<file path="src/rtl/dmem_pkg.sv">
// Shared types and constants for the data-memory access unit.
// The access FSM state enum, the default abort bound, the bubble values loaded
// into MEM/WB and the word-alignment mask all live here.
package dmem_pkg;

    typedef enum logic {
        IDLE = 1'b0,
        REQ  = 1'b1
    } dmem_state_e;

    localparam int unsigned DEFAULT_MAX_WAIT = 16;

    localparam logic        BUBBLE_REG_WRITE  = 1'b0;
    localparam logic        BUBBLE_MEM_TO_REG = 1'b0;
    localparam logic [31:0] BUBBLE_DATA       = 32'h0000_0000;
    localparam logic [4:0]  BUBBLE_RD         = 5'd0;

    localparam logic [31:0] ADDR_ALIGN_MASK = 32'hFFFF_FFFC;

    // True when the address is not on a 32-bit word boundary.
    function automatic logic is_misaligned(input logic [31:0] addr);
        return (addr & ~ADDR_ALIGN_MASK) != 32'h0;
    endfunction

endpackage

</file>
<file path="src/rtl/dmem_wait_timer.sv">
// Counts cycles spent waiting in REQ and flags the last cycle allowed before
// the access is abandoned. The count saturates so it can never wrap back into
// a non-expired value.
module dmem_wait_timer
    import dmem_pkg::*;
#(
    parameter int unsigned MAX_WAIT = DEFAULT_MAX_WAIT
) (
    input  logic clk_i,
    input  logic rst_i,
    input  logic clear,
    input  logic count,
    output logic expired
);

    localparam logic [7:0] LAST_CYCLE = 8'(MAX_WAIT - 1);

    logic [7:0] cnt_q;

    // Wait counter: cleared outside REQ, advances on each unacknowledged REQ cycle.
    always_ff @(posedge clk_i) begin
        if (rst_i || clear) begin
            cnt_q <= 8'd0;
        end else if (count && (cnt_q != 8'hFF)) begin
            cnt_q <= cnt_q + 8'd1;
        end
    end

    assign expired = (cnt_q == LAST_CYCLE);

endmodule

</file>
<file path="src/rtl/dmem_access_unit.sv">
// Memory-stage access unit: takes the EX/MEM bundle, runs a req/ack handshake
// with a variable-latency data memory, stalls upstream while an access is
// outstanding and registers the MEM/WB bundle (bubbles while stalled).
// Optional feature macro: DMEM_ALIGN_CHECK_EN rejects misaligned accesses with
// an error pulse; without it the low address bits are simply dropped.
module dmem_access_unit
    import dmem_pkg::*;
#(
    parameter int unsigned MAX_WAIT = DEFAULT_MAX_WAIT
) (
    input  logic        clk_i,
    input  logic        rst_i,
    input  logic        MemRead_i,
    input  logic        MemWrite_i,
    input  logic        MemToReg_i,
    input  logic        RegWrite_i,
    input  logic [31:0] ALUOut_i,
    input  logic [31:0] mux7_i,
    input  logic [4:0]  mux8_i,
    output logic        stall_o,
    output logic        err_o,
    output logic        mem_req_o,
    output logic        mem_we_o,
    output logic [31:0] mem_addr_o,
    output logic [31:0] mem_wdata_o,
    input  logic        mem_ack_i,
    input  logic [31:0] mem_rdata_i,
    output logic        RegWrite_o,
    output logic        MemToReg_o,
    output logic [31:0] ALUOut_o,
    output logic [31:0] ReadData_o,
    output logic [4:0]  RegDst_o
);

    dmem_state_e state_q, state_d;

    logic access;
    logic misaligned;
    logic start_req;
    logic complete;
    logic abort;
    logic timer_expired;
    logic in_req;

    logic        we_q;
    logic        reg_write_q;
    logic        mem_to_reg_q;
    logic [31:0] addr_q;
    logic [31:0] wdata_q;
    logic [4:0]  rd_q;

    logic        err_q;
    logic        wb_reg_write_q;
    logic        wb_mem_to_reg_q;
    logic [31:0] wb_alu_out_q;
    logic [31:0] wb_read_data_q;
    logic [4:0]  wb_rd_q;

    assign access = MemRead_i | MemWrite_i;
    assign in_req = (state_q == REQ);

`ifdef DMEM_ALIGN_CHECK_EN
    assign misaligned = access && is_misaligned(ALUOut_i);
`else
    assign misaligned = 1'b0;
`endif

    dmem_wait_timer #(
        .MAX_WAIT (MAX_WAIT)
    ) u_wait_timer (
        .clk_i   (clk_i),
        .rst_i   (rst_i),
        .clear   (!in_req),
        .count   (in_req && !mem_ack_i),
        .expired (timer_expired)
    );

    // Next-state and stall decode: stall while an access is starting or still waiting.
    always_comb begin
        state_d   = state_q;
        stall_o   = 1'b0;
        start_req = 1'b0;
        complete  = 1'b0;
        abort     = 1'b0;
        case (state_q)
            IDLE: begin
                if (access && !misaligned) begin
                    stall_o   = 1'b1;
                    start_req = 1'b1;
                    state_d   = REQ;
                end
            end
            REQ: begin
                if (mem_ack_i) begin
                    complete = 1'b1;
                    state_d  = IDLE;
                end else if (timer_expired) begin
                    abort   = 1'b1;
                    state_d = IDLE;
                end else begin
                    stall_o = 1'b1;
                end
            end
            default: begin
                state_d = IDLE;
            end
        endcase
    end

    // State register.
    always_ff @(posedge clk_i) begin
        if (rst_i) begin
            state_q <= IDLE;
        end else begin
            state_q <= state_d;
        end
    end

    // Capture the EX/MEM bundle when a request starts; a write beats a read.
    always_ff @(posedge clk_i) begin
        if (rst_i) begin
            we_q         <= 1'b0;
            reg_write_q  <= 1'b0;
            mem_to_reg_q <= 1'b0;
            addr_q       <= 32'h0;
            wdata_q      <= 32'h0;
            rd_q         <= 5'd0;
        end else if (start_req) begin
            we_q         <= MemWrite_i;
            reg_write_q  <= RegWrite_i;
            mem_to_reg_q <= MemToReg_i;
            addr_q       <= ALUOut_i;
            wdata_q      <= mux7_i;
            rd_q         <= mux8_i;
        end
    end

    // MEM/WB register: pass-through for non-memory ops, result on ack, bubble otherwise.
    always_ff @(posedge clk_i) begin
        if (rst_i) begin
            wb_reg_write_q  <= BUBBLE_REG_WRITE;
            wb_mem_to_reg_q <= BUBBLE_MEM_TO_REG;
            wb_alu_out_q    <= BUBBLE_DATA;
            wb_read_data_q  <= BUBBLE_DATA;
            wb_rd_q         <= BUBBLE_RD;
        end else if (complete) begin
            wb_reg_write_q  <= reg_write_q;
            wb_mem_to_reg_q <= mem_to_reg_q;
            wb_alu_out_q    <= addr_q;
            wb_read_data_q  <= we_q ? BUBBLE_DATA : mem_rdata_i;
            wb_rd_q         <= rd_q;
        end else if ((state_q == IDLE) && !access) begin
            wb_reg_write_q  <= RegWrite_i;
            wb_mem_to_reg_q <= MemToReg_i;
            wb_alu_out_q    <= ALUOut_i;
            wb_read_data_q  <= BUBBLE_DATA;
            wb_rd_q         <= mux8_i;
        end else begin
            wb_reg_write_q  <= BUBBLE_REG_WRITE;
            wb_mem_to_reg_q <= BUBBLE_MEM_TO_REG;
            wb_alu_out_q    <= BUBBLE_DATA;
            wb_read_data_q  <= BUBBLE_DATA;
            wb_rd_q         <= BUBBLE_RD;
        end
    end

    // One-cycle error pulse after a timeout abort or a rejected misaligned access.
    always_ff @(posedge clk_i) begin
        if (rst_i) begin
            err_q <= 1'b0;
        end else begin
            err_q <= abort || ((state_q == IDLE) && misaligned);
        end
    end

    assign err_o       = err_q;
    assign mem_req_o   = in_req;
    assign mem_we_o    = in_req && we_q;
    assign mem_addr_o  = in_req ? (addr_q & ADDR_ALIGN_MASK) : 32'h0;
    assign mem_wdata_o = in_req ? wdata_q : 32'h0;

    assign RegWrite_o = wb_reg_write_q;
    assign MemToReg_o = wb_mem_to_reg_q;
    assign ALUOut_o   = wb_alu_out_q;
    assign ReadData_o = wb_read_data_q;
    assign RegDst_o   = wb_rd_q;

endmodule

</file>
<file path="config.mk">
export PLATFORM = asap7
export DESIGN_NAME = dmem_access_unit
export DESIGN_NICKNAME = d
export VERILOG_FILES = /design/src/rtl/dmem_pkg.sv /design/src/rtl/dmem_wait_timer.sv /design/src/rtl/dmem_access_unit.sv
export SDC_FILE = /design/constraint.sdc
export NUM_CORES = 1
export LEC_CHECK = 0
export ABC_AREA = 1
export BUFFER_PORTS_ARGS = -buffer_cell BUFx2_ASAP7_75t_R
export CAP_MARGIN = 20
export CELL_PAD_IN_SITES_DETAIL_PLACEMENT = 0
export CELL_PAD_IN_SITES_GLOBAL_PLACEMENT = 1
export CORE_MARGIN = 1
export CORE_UTILIZATION = 43
export CORNER = BC
export DETAILED_ROUTE_END_ITERATION = 12
export MAX_ROUTING_LAYER = M5
export PLACE_DENSITY_LB_ADDON = 0.1
export SLEW_MARGIN = 15
export SYNTH_ARGS = -nofsm -noshare
export SYNTH_HDL_FRONTEND = slang
export SYNTH_SLANG_ARGS = --single-unit
</file>
<file path="constraint.sdc">
# times in ps, capacitances in fF
create_clock -name clk_i -period 390 [get_ports clk_i]
set_input_delay 78 -clock clk_i [delete_from_list [all_inputs] [get_ports clk_i]]
set_output_delay 78 -clock clk_i [all_outputs]
set_load 5 [all_outputs]
</file>
==> results of run 1 <==
## flip-flops by register name (all words and copies together), names as in the netlist
| signal | flops |
|---|---|
| ALUOut_o | 32 |
| MemToReg_o | 1 |
| ReadData_o | 32 |
| RegDst_o | 5 |
| RegWrite_o | 1 |
| addr_q | 32 |
| err_o | 1 |
| mem_req_o | 1 |
| mem_to_reg_q | 1 |
| rd_q | 5 |
| reg_write_q | 1 |
| u_wait_timer.cnt_q | 8 |
| wdata_q | 32 |
| we_q | 1 |
## per-layer routing
metal | global-route usage (%) | vias to the layer above
M1 | - | 2594
M2 | 17.8 | 3114
M3 | 14.5 | 363
M4 | 4.21 | 151
M5 | 4.81 | 0
M6 | - | 0
M7 | - | -
## through the flow
step / total power [mW] / std cells
3_5_place_dp: 0.938 / 998
6_report: 1.52 / 1030
5_1_grt: 1.56 / 1030
2_1_floorplan: 0.891 / 689
3_3_place_gp: 0.935 / 998
4_1_cts: 1.54 / 1030
## layout make-up
cell class                      instances  area, µm²
Clock buffer                           22       4.67
Tap cell                              108       3.15
Sequential cell                       153       44.6
Multi-Input combinational cell        364       38.8
Inverter                              120       5.31
Tie cell                                2     0.0875
Clock inverter                         10       1.15
Fill cell                            1161       99.3
Timing Repair Buffer                  251       18.6
## cells by family after synthesis
family          Yosys count
compound gates          200
buf+inv                 170
simple gates            164
flops                   153
other cells               1
## placed cells by master (no fill, tap or decap), drive strengths merged
| cell type | instances |
|---|---|
| AND2 | 34 |
| AO21 | 2 |
| BUF | 273 |
| OR2 | 1 |
| AND3 | 2 |
| NAND3 | 2 |
| OAI21 | 47 |
| CKINVDC | 1 |
| NOR2 | 116 |
| OR3 | 1 |
| INV | 129 |
| NAND2 | 5 |
| AOI22 | 39 |
| DFFHQN | 153 |
| OA21 | 36 |
| TIELO | 2 |
| AOI21 | 76 |
| AND4 | 3 |
## critical path, delay by kind of cell, from the launching register on
family                 cells  cell delay [ps]
and+or+nand+nor            1               23
DFF                        1               56
buffers and inverters      2               73
## cell usage after synthesis
library cell | number | area, µm²
TIELOx1 | 1 | 0.0437
BUFx6f | 5 | 0.729
BUFx2 | 19 | 1.39
NOR2x1 | 113 | 9.89
NAND3x1 | 2 | 0.321
AOI21x1 | 76 | 8.86
BUFx3 | 10 | 0.875
AND3x1 | 1 | 0.0875
OA21x2 | 36 | 3.67
AOI22x1 | 39 | 5.69
AO21x1 | 2 | 0.175
NOR2x2 | 3 | 0.437
BUFx5 | 3 | 0.350
AND4x1 | 3 | 0.306
BUFx12f | 9 | 2.36
OAI21x1 | 47 | 5.48
NAND2x2 | 1 | 0.146
AND2x2 | 33 | 2.89
NAND2x1 | 4 | 0.350
BUFx4f | 1 | 0.117
BUFx4 | 3 | 0.306
INVx4 | 1 | 0.0875
DFFHQNx1 | 153 | 44.6
AND3x4 | 1 | 0.204
OR2x2 | 1 | 0.0875
AND2x4 | 1 | 0.146
OR3x1 | 1 | 0.0875
INVx1 | 119 | 5.21
## how the worst max path moves through the flow
stage / startpoint / to / slack, ps / cells past startpoint
floorplan: MemWrite_i / stall_o / 145 / 5
global placement: MemWrite_i / addr_q[19]$_SDFFE_PP0P_ / 115 / 6
detailed placement: MemWrite_i / addr_q[17]$_SDFFE_PP0P_ / 111 / 6
CTS: mem_req_o$_SDFF_PP0_ / mem_addr_o[26] / 70 / 3
global route: mem_req_o$_SDFF_PP0_ / mem_addr_o[24] / 55 / 3
finish: mem_req_o$_SDFF_PP0_ / mem_addr_o[23] / 61 / 3
## power by group through the flow
stage / Clock, mW / Combinational, mW / Sequential [mW]
floorplan: 0 / 0.205 / 0.685
global placement: 0 / 0.247 / 0.689
detailed placement: 0 / 0.249 / 0.689
CTS: 0.614 / 0.249 / 0.672
global route: 0.632 / 0.260 / 0.673
finish: 0.606 / 0.248 / 0.671
==> impl_metrics.toml, run 1 <==
[die]
io_pins = 247
die_w_um = 16.9
core_um2 = 216
fp.dieArea_um2 = 284
die_y_um = 16.9
start_util_pct = 44.0
fp-row-count = 54

[clock_tree]
cts_tree = "done"
cts.clk_slew.worst_paths_ps = 15
clock_path_buffers = 2
cts_resized = 0
htreeDepth = 4
cts_buffers = 17
clock-sinks = 153
cts_root_buffer = "BUFx4"
cts_hold_buf = 0
clk_latency_ps = 62
cts_setup_buffers = 0

[synth]
ys_seq_area_share_pct = 47.0
yosysWarnings = 1
synth_compound_gate_area_share_pct = 25.2
syn_area_per_cell_um2 = 0.138
syn_inst = 688
synthAdderAreaFrac_pct = 0
synth_comb_area_leader = "compound AO/OA/AOI/OAI gates"
ys_seq_elements = 153
synth-simple-area-share_pct = 15.7
ys_types = 28
synthXorXnorAreaFrac_pct = 0
synth_area_um2 = 94.9

[critical_path]
slowest_stage = "DFFHQNx2"
startpoint_type = "register"
worstReg2RegEnd = "addr_q[6]$_SDFFE_PP0P_"
critPathMaxStageDelay_ps = 56
required_ps = 312
reg2reg_slack_ps = 144
cp_max_fo = 43
cp_cell_sequence = "BUFx3 -> NOR2x1 -> BUFx2"
rr_startpoint = "mem_req_o$_SDFF_PP0_"
criticalPathCategory = "reg2out"
arrival_ps = 251
rr_worst_depth = 4
end_kind = "primary output"

[cells_and_area]
drive_gt1_share_pct = 39.3
fin_nets = 1017
n_antenna_cell = 0
final_area_um2 = 116
final_util_pct = 54.0
area_delta_synth_final_pct = 22.7

[drt]
wl_m4_um = 198
routed_wl_mm = 1.90
top_layer = "M5"
m3WireLength_um = 811
vias = 6222
via_per_inst = 6.04
drtAntennaViolNets = 0
drcViolationCount = 0
drtIter0Drc = 111
dr.pass1.iters = 4
wl_m2_um = 736
post_drt_wl_per_cell_um = 1.85

[grt]
grt_overflow = 0
grt_pass1_vias = 6303
grt_start_max_net_pins = 77
grt_usage_pct = 10.8
grt_pass1_wl_mm = 3.03

[timing]
final-max-slew-violation-count = 0
timing.final.crit_share_pct = 84.3
finalSetupViolations = 0
fin_hold_ws_ps = 24.8
fin_skew_ps = 4.01
min_period_ps = 329
worst_slack_ps = 61.3
fmax_ghz = 3.04
slew_headroom_pct = 50.4
hold_viol_final = 0
worst_pin_slew_ps = 159
rsz0062_at_grt = "false"
setup_tns_ps = 0

[power]
peakVddDrop_mv = 4.04
p_comb_share_pct = 16.2
p_per_area_nw_per_um2 = 13100
p_int_mw = 1.09
clockPowerShare_pct = 39.7
power_leakage_nw = 66.1
switching_share_pct = 28.6
p_switching_uw = 436
pwr-share-seq_pct = 44.0

[job]
cap_viol_max_count = 0

[placement]
dp_hpwl_mm = 1.42
place_ws_ps = 111
io_buffers = 244
gp_congestion = 0.573
postPlaceCellArea_um2 = 111

[hold_path]
hp-class = "in2reg"
min_from = "mem_rdata_i[1]"
hold_depth = 2
min_to = "ReadData_o[1]$_SDFF_PP0_"

[outcome]
outcome = "finished clean"
(Power assumes the default switching activity.)
==> inputs of run 2 (changes only) <==
--- a/config.mk
+++ b/config.mk
@@ -11,7 +11,7 @@
 export CELL_PAD_IN_SITES_DETAIL_PLACEMENT = 0
 export CELL_PAD_IN_SITES_GLOBAL_PLACEMENT = 1
 export CORE_MARGIN = 1
-export CORE_UTILIZATION = 43
+export CORE_UTILIZATION = 40
 export CORNER = BC
 export DETAILED_ROUTE_END_ITERATION = 12
 export MAX_ROUTING_LAYER = M5
==> constraint.sdc (replaced) <==
# times in ps, capacitances in fF
create_clock -name clk_i -period 305 [get_ports clk_i]
set_input_delay 61 -clock clk_i [delete_from_list [all_inputs] [get_ports clk_i]]
set_output_delay 61 -clock clk_i [all_outputs]
set_load 5 [all_outputs]
==> impl_metrics.toml, run 2 (synthesis results as in run 1) <==
[timing]
fin_skew_ps = 4.69
hold_viol_final = 0
timing.final.crit_share_pct = 94.3
min_period_ps = 288
setup_tns_ps = 0
final-max-slew-violation-count = 0
slew_headroom_pct = 50.5
fmax_ghz = 3.48
worst_pin_slew_ps = 158
finalSetupViolations = 0
rsz0062_at_grt = "false"

[drt]
drcViolationCount = 0
post_drt_wl_per_cell_um = 1.83
wl_m4_um = 185
vias = 6218
wl_m2_um = 743
drtAntennaViolNets = 0
dr.pass1.iters = 3
via_per_inst = 6.00
drtIter0Drc = 59
m3WireLength_um = 835
routed_wl_mm = 1.90

[critical_path]
worstSetupStartpoint = "mem_req_o$_SDFF_PP0_"
reg2reg_slack_ps = 68
rr_worst_depth = 5
required_ps = 244
startpoint_type = "register"
slowest_stage = "DFFHQNx2"
worstReg2RegEnd = "addr_q[8]$_SDFFE_PP0P_"
critPathBufInv = 2
critPathMaxStageDelay_ps = 52
arrival_ps = 227
critPathTopFamily = "buffers and inverters"
criticalPathCategory = "reg2out"
end_kind = "primary output"
cp_num_cells = 3
rr_startpoint = "mem_req_o$_SDFF_PP0_"
cp_cell_sequence = "BUFx3 -> NOR2x1 -> BUFx2"
cp_max_fo = 36

[clock_tree]
cts_root_buffer = "BUFx4"
clk_latency_ps = 63
clock-sinks = 153
cts.clk_slew.worst_paths_ps = 16
cts_setup_buffers = 0
cts_buffers = 17
cts_resized = 0
cts_tree = "done"
htreeDepth = 4
cts_hold_buf = 0
clock_path_buffers = 2

[die]
core_um2 = 232
io_pins = 247
fp-row-count = 56
start_util_pct = 40.9
fp.dieArea_um2 = 303
die_w_um = 17.4
die_y_um = 17.4

[hold_path]
hold_depth = 2
hp-class = "in2reg"
min_to = "ReadData_o[10]$_SDFF_PP0_"
min_from = "mem_rdata_i[10]"

[placement]
postPlaceCellArea_um2 = 111
place_inst = 1006
dp_hpwl_mm = 1.44
gp_congestion = 0.588
io_buffers = 244

[cells_and_area]
final_cell_mix = "BUFx2, DFFHQNx1, INVx1"
layout_commonest_cell = "BUFx2"
fill_cells = 1246
drive_gt1_share_pct = 39.4
final_area_um2 = 117
fin_nets = 1021
finalNonFillerCells = 1036
area_delta_synth_final_pct = 23.0
n_antenna_cell = 0

[job]
cap_viol_max_count = 0

[grt]
grt_start_max_net_pins = 71
grt_pass1_wl_mm = 3.03
grt_overflow = 0
grt_usage_pct = 10.2
grt_pass1_vias = 6275

[power]
peakVddDrop_mv = 5.14
p_per_area_nw_per_um2 = 16800
power_leakage_nw = 66.5
power_mw = 1.96

[outcome]
outcome = "finished clean"
run 2: where the power goes:
part           internal, mW  switching, mW  leakage (nW)
clock network         0.480          0.303          5.31
logic                 0.121          0.196          36.3
registers             0.818         0.0400          24.9
total                  1.42          0.539          66.5
run 2: final cells by class:
type | count | area (µm²) | area share [%]
inverters | 120 | 5.31 | 4.55
tie cells | 2 | 0.0875 | 0.0749
clock buffers | 23 | 5.02 | 4.30
clock inverters | 7 | 0.612 | 0.525
repair buffers | 255 | 19.0 | 16.3
flip-flops and latches | 153 | 44.6 | 38.2
multi-input cells | 364 | 38.8 | 33.3
well taps | 112 | 3.27 | 2.80
run 2: worst max-delay path by stage:
stage                                end  slack, ps
2_1_floorplan                    stall_o         94
3_3_place_gp   ReadData_o[12]$_SDFF_PP0_         77
4_1_cts                   mem_addr_o[21]         15
3_5_place_dp   ReadData_o[12]$_SDFF_PP0_         74
6_report                  mem_addr_o[16]         17
5_1_grt                          stall_o          7
run 2: per-stage QoR:
stage	setup WS, ps	util, %	hold WS (ps)
finish	17.3	50.3	8.59
global route	6.92	50.3	3.56
CTS	15.4	50.3	7.44
detailed placement	73.8	47.9	36.1
global placement	77.5	47.9	35.9
floorplan	93.6	-	35.1
run 2: per-layer routing:
metal  vias up  share of wire (%)  track usage, %
M6           0                  0               -
M2        3108                 39            17.2
M5           0                6.9            3.80
M4         148                9.8            3.45
M1        2600                  -               -
M7           -                  0               -
M3         362                 44            14.2
